## config.mk

```make
export PLATFORM = ihp-sg13g2
export DESIGN_NAME = serial_sub_ctrl_flat
export DESIGN_NICKNAME = d
export VERILOG_FILES = /design/src/rtl/serial_sub_ctrl_if.sv /design/src/rtl/serial_sub_ctrl.sv /design/src/flat_wrapper.sv
export SDC_FILE = /design/constraint.sdc
export NUM_CORES = 1
export LEC_CHECK = 0
export BUFFER_PORTS_ARGS = -buffer_cell sg13g2_buf_2
export CORE_ASPECT_RATIO = 0.8
export CORE_UTILIZATION = 29
export DETAILED_ROUTE_END_ITERATION = 7
export GPL_TIMING_DRIVEN = 0
export HOLD_SLACK_MARGIN = 0.15
export PLACE_DENSITY = 0.54
export SLEW_MARGIN = 20
export SYNTH_ARGS = -nofsm -noshare
export SYNTH_HDL_FRONTEND = slang
export SYNTH_SLANG_ARGS = --single-unit
```

## constraint.sdc

```tcl
create_clock -name clock -period 1 [get_ports clock]
set_input_delay 0.25 -clock clock [delete_from_list [all_inputs] [get_ports clock]]
set_output_delay 0.25 -clock clock [all_outputs]
set_load 0.02 [all_outputs]
```

## src/rtl/serial_sub_ctrl_if.sv

```systemverilog
// Bus bundle for serial_sub_ctrl: request/result handshake plus the shared
// full-subtractor cell connections.
interface serial_sub_ctrl_if #(
  parameter int unsigned WIDTH = 8
);
  logic             start;
  logic             clear;
  logic [WIDTH-1:0] a;
  logic [WIDTH-1:0] b;
  logic             ready;
  logic             busy;
  logic             done;
  logic [WIDTH-1:0] diff;
  logic             borrow_out;
  logic             fs_x;
  logic             fs_y;
  logic             fs_borin;
  logic             fs_diff;
  logic             fs_borout;

  // Controller side.
  modport slave (
    input  start, clear, a, b, fs_diff, fs_borout,
    output ready, busy, done, diff, borrow_out, fs_x, fs_y, fs_borin
  );

  // Requester side; it also hosts the external cell.
  modport master (
    output start, clear, a, b, fs_diff, fs_borout,
    input  ready, busy, done, diff, borrow_out, fs_x, fs_y, fs_borin
  );
endinterface

```

## src/rtl/serial_sub_ctrl.sv

```systemverilog
// Bit-serial A - B controller. Steps one external full-subtractor cell through
// the operand bits LSB first, recirculating the borrow in a flip-flop.
module serial_sub_ctrl #(
  parameter int unsigned WIDTH = 8
) (
  input  logic               clock,
  input  logic               resetn,
  serial_sub_ctrl_if.slave   bus
);

  localparam int unsigned CntW = (WIDTH > 1) ? $clog2(WIDTH) : 1;
  localparam logic [CntW-1:0] LastCnt = CntW'(WIDTH - 1);

  typedef enum logic [1:0] {
    StIdle,
    StRun,
    StDone
  } state_e;

  state_e           r_state;
  state_e           w_state_d;
  logic [WIDTH-1:0] r_sa;
  logic [WIDTH-1:0] r_sb;
  logic [WIDTH-1:0] r_res;
  logic [WIDTH-1:0] r_diff;
  logic             r_borrow_out;
  logic             r_bor;
  logic [CntW-1:0]  r_cnt;

  logic             w_last;
  logic             w_accept;
  logic             w_step;
  logic [WIDTH-1:0] w_res_next;

  assign w_last     = (r_cnt == LastCnt);
  assign w_accept   = (r_state == StIdle) && bus.start && !bus.clear;
  assign w_step     = (r_state == StRun) && !bus.clear;
  // Cell difference enters at the MSB so bit 0 lands at the LSB after WIDTH shifts.
  assign w_res_next = {bus.fs_diff, r_res[WIDTH-1:1]};

  // State register.
  always_ff @(posedge clock or negedge resetn) begin
    if (!resetn) begin
      r_state <= StIdle;
    end else begin
      r_state <= w_state_d;
    end
  end

  // Next-state logic; clear always returns to IDLE and drops any start.
  always_comb begin
    w_state_d = r_state;
    unique case (r_state)
      StIdle: begin
        if (w_accept) w_state_d = StRun;
      end
      StRun: begin
        if (bus.clear)   w_state_d = StIdle;
        else if (w_last) w_state_d = StDone;
      end
      StDone: begin
        w_state_d = StIdle;
      end
      default: begin
        w_state_d = StIdle;
      end
    endcase
  end

  // Datapath: operand shifters, result assembly, borrow recirculation, counter.
  always_ff @(posedge clock or negedge resetn) begin
    if (!resetn) begin
      r_sa         <= '0;
      r_sb         <= '0;
      r_res        <= '0;
      r_diff       <= '0;
      r_borrow_out <= 1'b0;
      r_bor        <= 1'b0;
      r_cnt        <= '0;
    end else if (bus.clear) begin
      // Abort: visible results are kept, only sequencing state is zeroed.
      r_bor <= 1'b0;
      r_cnt <= '0;
    end else if (w_accept) begin
      r_sa  <= bus.a;
      r_sb  <= bus.b;
      r_bor <= 1'b0;
      r_cnt <= '0;
    end else if (w_step) begin
      r_sa  <= {1'b0, r_sa[WIDTH-1:1]};
      r_sb  <= {1'b0, r_sb[WIDTH-1:1]};
      r_res <= w_res_next;
      r_bor <= bus.fs_borout;
      r_cnt <= r_cnt + 1'b1;
      if (w_last) begin
        r_diff       <= w_res_next;
        r_borrow_out <= bus.fs_borout;
      end
    end
  end

  // Status and cell drive; the cell inputs are quiet outside RUN.
  always_comb begin
    bus.ready      = (r_state == StIdle);
    bus.busy       = (r_state == StRun);
    bus.done       = (r_state == StDone);
    bus.diff       = r_diff;
    bus.borrow_out = r_borrow_out;
    bus.fs_x       = 1'b0;
    bus.fs_y       = 1'b0;
    bus.fs_borin   = 1'b0;
    if (r_state == StRun) begin
      bus.fs_x     = r_sa[0];
      bus.fs_y     = r_sb[0];
      bus.fs_borin = r_bor;
    end
  end

endmodule

```

## src/flat_wrapper.sv

```systemverilog
// flat-port wrapper written by rule: the top's interface ports become plain ports
module serial_sub_ctrl_flat 
#(
  parameter int unsigned WIDTH = 8
)
  (clock, resetn, bus_start, bus_clear, bus_a, bus_b, bus_fs_diff, bus_fs_borout, bus_ready, bus_busy, bus_done, bus_diff, bus_borrow_out, bus_fs_x, bus_fs_y, bus_fs_borin);
  serial_sub_ctrl_if #(.WIDTH(WIDTH)) bus_i ();
  input  logic clock;
  input  logic resetn;
  input wire logic [$bits(bus_i.start)-1:0] bus_start;
  input wire logic [$bits(bus_i.clear)-1:0] bus_clear;
  input wire logic [$bits(bus_i.a)-1:0] bus_a;
  input wire logic [$bits(bus_i.b)-1:0] bus_b;
  input wire logic [$bits(bus_i.fs_diff)-1:0] bus_fs_diff;
  input wire logic [$bits(bus_i.fs_borout)-1:0] bus_fs_borout;
  output wire logic [$bits(bus_i.ready)-1:0] bus_ready;
  output wire logic [$bits(bus_i.busy)-1:0] bus_busy;
  output wire logic [$bits(bus_i.done)-1:0] bus_done;
  output wire logic [$bits(bus_i.diff)-1:0] bus_diff;
  output wire logic [$bits(bus_i.borrow_out)-1:0] bus_borrow_out;
  output wire logic [$bits(bus_i.fs_x)-1:0] bus_fs_x;
  output wire logic [$bits(bus_i.fs_y)-1:0] bus_fs_y;
  output wire logic [$bits(bus_i.fs_borin)-1:0] bus_fs_borin;
  assign bus_i.start = bus_start;
  assign bus_i.clear = bus_clear;
  assign bus_i.a = bus_a;
  assign bus_i.b = bus_b;
  assign bus_i.fs_diff = bus_fs_diff;
  assign bus_i.fs_borout = bus_fs_borout;
  assign bus_ready = bus_i.ready;
  assign bus_busy = bus_i.busy;
  assign bus_done = bus_i.done;
  assign bus_diff = bus_i.diff;
  assign bus_borrow_out = bus_i.borrow_out;
  assign bus_fs_x = bus_i.fs_x;
  assign bus_fs_y = bus_i.fs_y;
  assign bus_fs_borin = bus_i.fs_borin;
  serial_sub_ctrl #(.WIDTH(WIDTH)) u_core (.clock(clock), .resetn(resetn), .bus(bus_i));
endmodule
```

==> results.sh, run 1 <==
export IMPL_status="complete, but fails checks"
export IMPL_violations="negative setup slack"
export IMPL_synth_top_area_share=0.548
export IMPL_fin_total_pwr_uw=3940
export IMPL_grt_pass1_vias=1711
export IMPL_hold_viol=0
export IMPL_synth_xor_area_frac=0
export IMPL_die_y_um=132
export IMPL_tightest_slew_ns=0.235
export IMPL_core_um2=11400
export IMPL_synthesis_nets=201
export IMPL_die_area_um2=20600
export IMPL_tns_ns=-4.42
export IMPL_final_layout_size_suffix_gt1_frac=0.307
export IMPL_synth_mux_area_frac=0.0908
export IMPL_cp_common_cell="buf_8"
export IMPL_endpoint_kind="flop"
export IMPL_yosys_area_share_simple=0.115
export IMPL_worst_slack_ns=-0.221
export IMPL_clkTransAtPathRegs_ns=0.04
export IMPL_setup_viol=41
export IMPL_relSlewSlack=0.906
export IMPL_path_buf_inv=6
export IMPL_yosysWarnings=1
export IMPL_rsz0062_at_grt="yes"
export IMPL_hold_path_class="in2reg"
export IMPL_path_cells="nand2b_2, buf_8, buf_1, buf_8, buf_8, nor3_2, buf_8, buf_16, mux2_1"
export IMPL_ys_seq_area_frac=0.548
export IMPL_synth_area_per_cell_um2=19.0
export IMPL_crit_fanout=8
export IMPL_netlist_instances=179
export IMPL_wl_metal3_um=3570
export IMPL_fin_skew_ns=0.00566
export IMPL_numPortBuffers=35
export IMPL_cts_root_buf="buf_4"
export IMPL_drtIter0Drc=77
export IMPL_critPathKind="reg2reg"
export IMPL_fin_util=0.402
export IMPL_chipWidth_um=156
export IMPL_vias=1587
export IMPL_leakagePower_uw=0.455
export IMPL_grt_pass1_wl_um=11400
export IMPL_min_period_over_period=1.22
export IMPL_crit_arrival_ns=1.33
export IMPL_post_synth_num_cell_types=26
export IMPL_cts_buffer_depth=2
export IMPL_cts_sink_count=38
export IMPL_drt_first_pass_iters=4
export IMPL_vias_per_cell=5.88
export IMPL_dr_wl_metal4_um=97
export IMPL_placed_cells=233
export IMPL_cts_tree="done"
export IMPL_fin_crit_ns=1.22
export IMPL_place_gp_congestion=0.479
export IMPL_grt_usage=0.0512
export IMPL_synth_compound_area_frac=0.156
export IMPL_area_growth_pct=34.7
export IMPL_powerDensity_nw_per_um2=860
export IMPL_yosys_top_cells_area="dfrbpq_1 55%, mux2_1 9.1%, a22oi_1 8.0%, o21ai_1 5.6%, nor2b_1 4.3%"
export IMPL_final_max_slew_viol_count=0
export IMPL_wl_per_cell_um=28.0
export IMPL_peakVddDrop_uv=5410
export IMPL_clock_latency_ns=0.23
export IMPL_whs_ns=0.194
export IMPL_std_cell_rows=25
export IMPL_worstPathRequired_ns=1.11
export IMPL_overflow=0
export IMPL_maxCapViolCount=0
export IMPL_fmax_ghz=0.819
export IMPL_antenna_cells=0
export IMPL_finalWirelength_um=7550
export IMPL_ios=37
export IMPL_fin_nets=292
export IMPL_post_dp_hpwl_um=5390
export IMPL_synth_comb_area_leader="compound AO/OA/AOI/OAI gates"
export IMPL_netlist_area_um2=3400
export IMPL_cp_start_kind="flop"
export IMPL_drc=0
export IMPL_initial_core_util=0.298
export IMPL_crit_slowest_cell="dfrbpq_2"
export IMPL_antenna_found_initial=0
export IMPL_tap_cells=0
export IMPL_cp_top_family="buffers and inverters"
export IMPL_yosys_area_top_type="dfrbpq_1"
export IMPL_drv_fanout=0
export IMPL_h_tree_depth=3
export IMPL_fin_cells=270
export IMPL_grt_max_degree=9
export IMPL_slowest_delay_ns=0.19
export IMPL_ys_ff_latch=38
export IMPL_detail_route_antenna_nets=0
export IMPL_metal2_length_um=3880
export IMPL_cts_buffers=9
path summary, 6_finish.rpt:
| check | startpoint | to | slack, ns | cells past startpoint |
|---|---|---|---|---|
| hold reg to reg | u_core.r_sb[7]$_DFFE_PN0P_ | u_core.r_sb[7]$_DFFE_PN0P_ | 0.30 | 2 |
| setup reg to reg | u_core.r_state[1]$_DFFE_PN0P_ | u_core.bus.borrow_out$_DFFE_PN0P_ | -0.22 | 9 |
| setup / recovery | u_core.r_state[1]$_DFFE_PN0P_ | u_core.bus.borrow_out$_DFFE_PN0P_ | -0.22 | 9 |
| max in group asynchronous | resetn | u_core.r_res[6]$_DFFE_PN0P_ | 0.26 | 3 |
| hold / removal | bus_a[2] | u_core.r_sa[2]$_DFFE_PN0P_ | 0.19 | 3 |
| min in group asynchronous | resetn | u_core.r_res[2]$_DFFE_PN0P_ | 0.40 | 2 |
routing by layer:
metal / global-route usage / vias to the layer above / share of wire
Metal1: - / 846 / -
Metal2: 0.118 / 709 / 0.51
Metal3: 0.0889 / 32 / 0.47
Metal4: 0 / 0 / 0.013
Metal5: 0 / - / 0
sequential cells by signal (all words and copies together), names as in the netlist:
register,count
u_core.bus.borrow_out,1
u_core.r_cnt,3
u_core.r_bor,1
u_core.r_sb,8
u_core.r_res,7
u_core.bus.diff,8
u_core.r_sa,8
u_core.r_state,2
power by group:
| group | internal [µW] | switching (µW) | total, µW |
|---|---|---|---|
| logic | 412 | 290 | 702 |
| registers | 2440 | 109 | 2550 |
| clock network | 336 | 352 | 688 |
synth_stat cells:
master,count
a21o_1,1
a21oi_1,3
a221oi_1,2
a22oi_1,25
and2_1,2
and3_1,4
buf_1,4
buf_2,4
buf_4,2
buf_8,5
dfrbpq_1,38
inv_1,16
inv_2,1
mux2_1,17
nand2_1,3
nand2b_1,1
nand2b_2,1
nand3_1,3
nor2_1,4
nor2_2,1
nor2b_1,16
nor2b_2,1
nor3_2,1
o21ai_1,21
or2_1,1
or3_1,2
placed cells by master, fill, tap and decap left out:
cell type	instances
a21o_1	1
a21oi_1	3
a221oi_1	2
a22oi_1	25
and2_2	2
and3_1	4
buf_1	34
buf_16	3
buf_2	35
buf_4	12
buf_8	20
dfrbpq_1	36
dfrbpq_2	2
inv_1	18
inv_8	1
mux2_1	17
nand2_1	3
nand2b_1	1
nand2b_2	1
nand3_1	3
nor2_1	1
nor2_2	4
nor2b_1	15
nor2b_2	2
nor3_2	1
o21ai_1	21
or2_1	1
or3_1	2
area by class of cell:
| class | count | area [µm²] |
|---|---|---|
| plain buffers | 14 | 265 |
| clock buffers | 9 | 131 |
| clock inverters | 2 | 10.9 |
| fillers | 724 | 6810 |
| inverters | 17 | 105 |
| multi-input cells | 109 | 1250 |
| flip-flops and latches | 38 | 1870 |
| repair buffers | 81 | 951 |
worst reg2reg max path: cells and delay by family (launching register included):
| kind | cells | stage delay [ns] |
|---|---|---|
| mux | 1 | 0.15 |
| simple gates | 2 | 0.24 |
| buf+inv | 6 | 0.51 |
| flops | 1 | 0.19 |
what timing repair did:
item                       4_1_cts  5_1_grt
gates resized for setup         46        9
pin swaps                        3        9
cloned                           0        0
hold buffers                     0        0
hold endpoints to repair         0        0
setup endpoints to repair       43       43
setup buffers                   14       14
metrics by stage:
| step | cell area, µm² | setup WS, ns |
|---|---|---|
| final | 4580 | -0.221 |
| after global routing | 4580 | -0.275 |
| after CTS | 4430 | -0.238 |
| after detailed placement | 3860 | -0.510 |
| after global placement | 3720 | -0.143 |
| after floorplan | 3410 | 0.0166 |
logic make-up (layout without fill, tap and decap cells):
group | after synthesis | in the layout
AND/OR/NAND/NOR | 40 | 40
buffers and inverters | 32 | 123
AO/OA/AOI/OAI | 52 | 52
flip-flops | 38 | 38
multiplexers | 17 | 17
Power figures use the tool's default switching activity.
==> run 2: changes to the inputs <==
ABC_AREA = 1   (was not set)
==> run 2 against run 1 <==
Effect of this change:
- the flow still finishes with violations (negative setup slack)
- synthesized cell count grew 27%
- worst hold slack lost 0.0018 ns
- via count grew 1.3%
- clock skew shrank 0.0015 ns
- first-iteration DRC count grew 7.8%
- setup slack gained 0.19 ns
- critical endpoint is now bus_busy
- largest power group unchanged
==> results.sh, run 2 <==
export IMPL_hold_viol=0
export IMPL_cp_start_kind="flop"
export IMPL_initial_core_util=0.297
export IMPL_drt_first_pass_iters=5
export IMPL_cts_buffer_depth=2
export IMPL_drtIter0Drc=83
export IMPL_final_layout_size_suffix_gt1_frac=0.331
export IMPL_whs_ns=0.192
export IMPL_endpoint_kind="output pin"
export IMPL_post_dp_hpwl_um=5090
export IMPL_cts_root_buf="buf_4"
export IMPL_ys_ff_latch=38
export IMPL_grt_max_degree=9
export IMPL_clock_latency_ns=0.23
export IMPL_leakagePower_uw=0.452
export IMPL_critPathKind="reg2out"
export IMPL_ys_seq_area_frac=0.553
export IMPL_fin_total_pwr_uw=3680
export IMPL_peakVddDrop_uv=7360
export IMPL_netlist_area_um2=3370
export IMPL_h_tree_depth=3
export IMPL_setup_viol=2
export IMPL_crit_slowest_cell="dfrbpq_2"
export IMPL_ctsHoldBuffers=0
export IMPL_yosys_area_top_type="dfrbpq_1"
export IMPL_die_y_um=131
export IMPL_maxCapViolCount=0
export IMPL_vias=1607
export IMPL_finalWirelength_um=6830
export IMPL_synthesis_nets=249
export IMPL_clkTransAtPathRegs_ns=0.04
export IMPL_fin_nets=324
export IMPL_tap_cells=0
export IMPL_fin_skew_ns=0.00418
export IMPL_grt_usage=0.0474
export IMPL_area_growth_pct=36.0
export IMPL_powerDensity_nw_per_um2=804
export IMPL_post_synth_num_cell_types=16
export IMPL_cts_tree="done"
export IMPL_vias_per_cell=5.32
export IMPL_grt_pass1_wl_um=10900
export IMPL_drv_fanout=0
export IMPL_worst_slack_ns=-0.0302
export IMPL_min_period_over_period=1.03
export IMPL_yosysWarnings=1
export IMPL_detail_route_antenna_nets=0
export IMPL_yosys_most_used_dff="dfrbpq_1"
export IMPL_cp_common_cell="buf_8"
export IMPL_place_gp_congestion=0.493
export IMPL_cts_sink_count=38
export IMPL_fin_crit_ns=1.03
export IMPL_cts_buffers=9
export IMPL_grt_pass1_vias=1823
export IMPL_path_cells="inv_2, nor2_2, buf_8, buf_8"
export IMPL_synth_most_common_cell="nand2_1"
export IMPL_status="complete, but fails checks"
export IMPL_rsz0062_at_grt="yes"
export IMPL_ios=37
export IMPL_std_cell_rows=25
export IMPL_tightest_slew_ns=0.247
export IMPL_core_um2=11300
export IMPL_antenna_cells=0
export IMPL_numPortBuffers=36
export IMPL_final_cell_mix="36 x dfrbpq_1, 35 x buf_2, 33 x nand2_1"
export IMPL_die_area_um2=20400
export IMPL_violations="negative setup slack"
export IMPL_synth_area_per_cell_um2=14.8
export IMPL_yosys_top_cells_area="dfrbpq_1 55%, nand2_1 13%, nand3_1 8.1%, inv_1 5.0%, o21ai_1 4.0%"
export IMPL_overflow=0
export IMPL_r2r_slack_ns=0.01
export IMPL_final_common_cell="dfrbpq_1"
export IMPL_crit_fanout=4
export IMPL_wl_per_cell_um=22.6
export IMPL_worstPathRequired_ns=0.75
export IMPL_fmax_ghz=0.971
export IMPL_antenna_found_initial=0
export IMPL_slowest_delay_ns=0.22
export IMPL_drc=0
export IMPL_synth_top_area_share=0.553
export IMPL_final_max_slew_viol_count=0
export IMPL_hold_path_class="in2reg"
export IMPL_chipWidth_um=155
export IMPL_crit_arrival_ns=0.78
export IMPL_netlist_instances=227
export IMPL_yosys_top_cells_count="58 x nand2_1, 38 x dfrbpq_1, 31 x inv_1, 30 x nand3_1, 15 x o21ai_1"
export IMPL_relSlewSlack=0.901
## run 2: per-stage QoR
stage	area (µm²)	worst slack, ns	TNS (ns)	util	cells
after floorplan	3370	0.0945	0	-	227
after global routing	4580	-0.0834	-0.957	0.404	302
final	4580	-0.0302	-0.0407	0.404	302
after CTS	4170	-0.0306	-0.0390	0.368	304
after detailed placement	3830	-0.445	-8.91	0.338	282
after global placement	3690	-0.170	-3.93	0.326	263
## run 2: where the power goes
part / internal, µW / switching, µW
Combinational: 300 / 272
Clock: 335 / 350
Sequential: 2330 / 88.1
## run 2: path summary, 6_finish.rpt
kind	startpoint	end	cells past startpoint
max	u_core.r_state[0]$_DFFE_PN0P_	bus_busy	4
min	bus_a[7]	u_core.r_sa[7]$_DFFE_PN0P_	3
max reg2reg	u_core.r_state[0]$_DFFE_PN0P_	u_core.bus.diff[0]$_DFFE_PN0P_	8
min reg2reg	u_core.r_res[1]$_DFFE_PN0P_	u_core.r_res[1]$_DFFE_PN0P_	2
max in group asynchronous	resetn	u_core.r_sa[0]$_DFFE_PN0P_	4
min in group asynchronous	resetn	u_core.r_sb[7]$_DFFE_PN0P_	2
## run 2: per-layer routing
layer	global-route usage	wire length (µm)	vias up
Metal3	0.0830	3140	11
Metal4	0	24	0
Metal5	0	0	-
Metal2	0.109	3660	683
Metal1	-	-	913
## run 2: final cells by class
cell class / count / area [µm²]
flip-flops and latches: 38 / 1870
inverters: 32 / 178
multi-input cells: 144 / 1310
plain buffers: 12 / 247
clock buffers: 9 / 131
fillers: 726 / 6760
clock inverters: 2 / 10.9
repair buffers: 65 / 835
## run 2: repair_timing
action,CTS,global route
setup buffers,11,3
gates cloned,0,0
endpoints found under the setup margin,38,37
resized for setup,25,62
pin swaps,4,11
## run 2: logic make-up (layout without fill, tap and decap cells)
kind of cell              count (synthesis)  count (layout)  synth area share
AOI/OAI and AO/OA                        21              21            0.0566
xor gates and xnor gates                  1               1           0.00431
buffers and inverters                    45             120            0.0852
DFF                                      38              38             0.553
and+or+nand+nor                         122             122             0.301
## run 2: critical path, delay by kind of cell (launching register included)
kind                   cells  cell delay, ns
buffers and inverters      3            0.22
flip-flops                 1            0.22
AND/OR/NAND/NOR            1            0.11
==> run 3: changes to the inputs <==
==> constraint.sdc (replaced) <==
create_clock -name clock -period 1 [get_ports clock]
set_input_delay 0.2 -clock clock [delete_from_list [all_inputs] [get_ports clock]]
set_output_delay 0.2 -clock clock [all_outputs]
set_load 0.02 [all_outputs]
==> run 3 against run 2 <==
Effect of this change:
- the run now ends clean
- register-to-register slack about the same
- critical path type unchanged
- highest routed layer unchanged
- count of clock-buffer cells in the layout unchanged
- worst hold slack worse by 0.011 ns
==> results.sh, run 3 (synthesis results as in run 2) <==
export IMPL_status="finished, final reports clean"
export IMPL_critPathKind="reg2out"
export IMPL_endpoint_kind="output pin"
export IMPL_worstPathRequired_ns=0.80
export IMPL_crit_slowest_cell="dfrbpq_2"
export IMPL_slowest_delay_ns=0.21
export IMPL_clkTransAtPathRegs_ns=0.04
export IMPL_place_area_um2=3830
export IMPL_drv_fanout=0
export IMPL_fmax_ghz=1.03
export IMPL_chipWidth_um=155
export IMPL_final_max_slew_viol_count=0
export IMPL_grt_max_degree=9
export IMPL_min_period_over_period=0.975
export IMPL_final_cell_mix="54 x nand2_1, 38 x buf_2, 36 x dfrbpq_1"
export IMPL_grt_pass1_wl_um=11000
export IMPL_area_growth_pct=34.9
export IMPL_fin_skew_ns=0.00274
export IMPL_cp_start_kind="flop"
export IMPL_dr_wl_metal4_um=27
export IMPL_grt_pass1_vias=1840
export IMPL_post_dp_hpwl_um=5090
export IMPL_initial_core_util=0.297
export IMPL_crit_arrival_ns=0.78
export IMPL_vias=1646
export IMPL_fin_nets=331
export IMPL_fin_cells=309
export IMPL_switching_share=0.191
export IMPL_vias_per_cell=5.33
export IMPL_combPwrFrac=0.146
export IMPL_path_cells="buf_1, nand2_2, nor2b_1, buf_2"
export IMPL_setup_viol=0
export IMPL_cts_root_buf="buf_4"
export IMPL_tap_cells=0
export IMPL_powerDensity_nw_per_um2=802
export IMPL_grt_usage=0.0476
export IMPL_antenna_cells=0
export IMPL_place_gp_congestion=0.493
export IMPL_cts_buffer_depth=2
export IMPL_hold_viol=0
export IMPL_cts_tree="done"
export IMPL_finalWirelength_um=6890
export IMPL_die_area_um2=20400
export IMPL_placed_cells=282
export IMPL_fin_total_pwr_uw=3640
export IMPL_power_frac_seq=0.666
export IMPL_overflow=0
export IMPL_drt_first_pass_iters=4
export IMPL_wl_per_cell_um=22.3
export IMPL_metal2_length_um=3670
export IMPL_cp_top_family="flip-flops"
export IMPL_cts_buffers=9
export IMPL_path_buf_inv=2
export IMPL_fin_crit_ns=0.975
export IMPL_worst_slack_ns=0.0246
export IMPL_top_layer="Metal4"
export IMPL_clkPwrFrac=0.188
export IMPL_cts_sink_count=38
export IMPL_peakVddDrop_uv=15300
export IMPL_antenna_found_initial=0
export IMPL_detail_route_antenna_nets=0
export IMPL_wl_metal3_um=3190
export IMPL_dp_slack_ns=-0.415
export IMPL_core_um2=11300
export IMPL_rsz0062_at_grt="yes"
export IMPL_hold_path_class="in2reg"
export IMPL_numPortBuffers=36
export IMPL_tightest_slew_ns=0.252
export IMPL_final_layout_size_suffix_gt1_frac=0.262
export IMPL_h_tree_depth=3
export IMPL_drtIter0Drc=94
export IMPL_stdcell_area_um2=4540
export IMPL_crit_fanout=4
export IMPL_final_common_cell="nand2_1"
export IMPL_clock_latency_ns=0.23
export IMPL_die_y_um=131
export IMPL_intPower_uw=2950
export IMPL_ios=37
export IMPL_leakagePower_uw=0.452
export IMPL_relSlewSlack=0.899
export IMPL_drc=0
export IMPL_std_cell_rows=25
export IMPL_whs_ns=0.181
export IMPL_p_switching_uw=694
export IMPL_maxCapViolCount=0
## run 3: cell count changes in the layout (fill, tap and decap cells not counted), sizes merged
cell         change
buf              +3
dlygate4sd3      +4
## run 3: power by group through the flow
stage	Combinational [µW]	Clock (µW)	Sequential [µW]
final	530	686	2420
after global routing	589	756	2450
after CTS	449	699	2420
after detailed placement	410	0	2440
after global placement	384	0	2440
after floorplan	268	0	2420
## run 3: stage by stage
| stage | util | TNS [ns] |
|---|---|---|
| after floorplan | - | 0 |
| after global placement | 0.326 | -2.40 |
| after detailed placement | 0.338 | -6.80 |
| after CTS | 0.369 | 0 |
| after global routing | 0.400 | -0.398 |
| final | 0.400 | 0 |
## run 3: cell type report
type	instances	area (µm²)
plain buffers	12	232
clock buffers	9	131
clock inverters	2	10.9
fillers	732	6800
inverters	32	176
multi-input cells	144	1240
flip-flops and latches	38	1870
repair buffers	72	885
## run 3: path summary, 6_finish.rpt
path	start	end	slack (ns)	cells after the start
max	u_core.r_state[0]$_DFFE_PN0P_	bus_fs_borin	0.02	4
min	bus_clear	u_core.r_cnt[2]$_DFFE_PN0P_	0.18	4
max reg2reg	u_core.r_state[0]$_DFFE_PN0P_	u_core.bus.diff[7]$_DFFE_PN0P_	0.02	8
min reg2reg	u_core.r_res[1]$_DFFE_PN0P_	u_core.r_res[1]$_DFFE_PN0P_	0.29	2
max in group asynchronous	resetn	u_core.bus.borrow_out$_DFFE_PN0P_	0.20	4
min in group asynchronous	resetn	u_core.r_sb[7]$_DFFE_PN0P_	0.29	2
## run 3: worst reg2reg max path, stage delays in order (launching register included)
cell and delay, ns:
dfrbpq_2 0.21, inv_2 0.03, nor2_2 0.11, nand2_2 0.12, nor2_2 0.09, buf_8 0.10
buf_16 0.07, buf_16 0.07, o21ai_1 0.06
## run 3: per-layer routing
| metal | track usage | up-vias |
|---|---|---|
| Metal5 | 0 | - |
| Metal1 | - | 926 |
| Metal4 | 0 | 0 |
| Metal3 | 0.0830 | 5 |
| Metal2 | 0.110 | 715 |
## run 3: what timing repair did
item                                   in CTS  in global routing
gates resized for setup                    25                 35
pin swaps                                   5                  9
setup buffers                               9                  8
endpoints found under the hold margin       5                  0
hold buffers                                4                  0
setup endpoints to repair                  38                 37
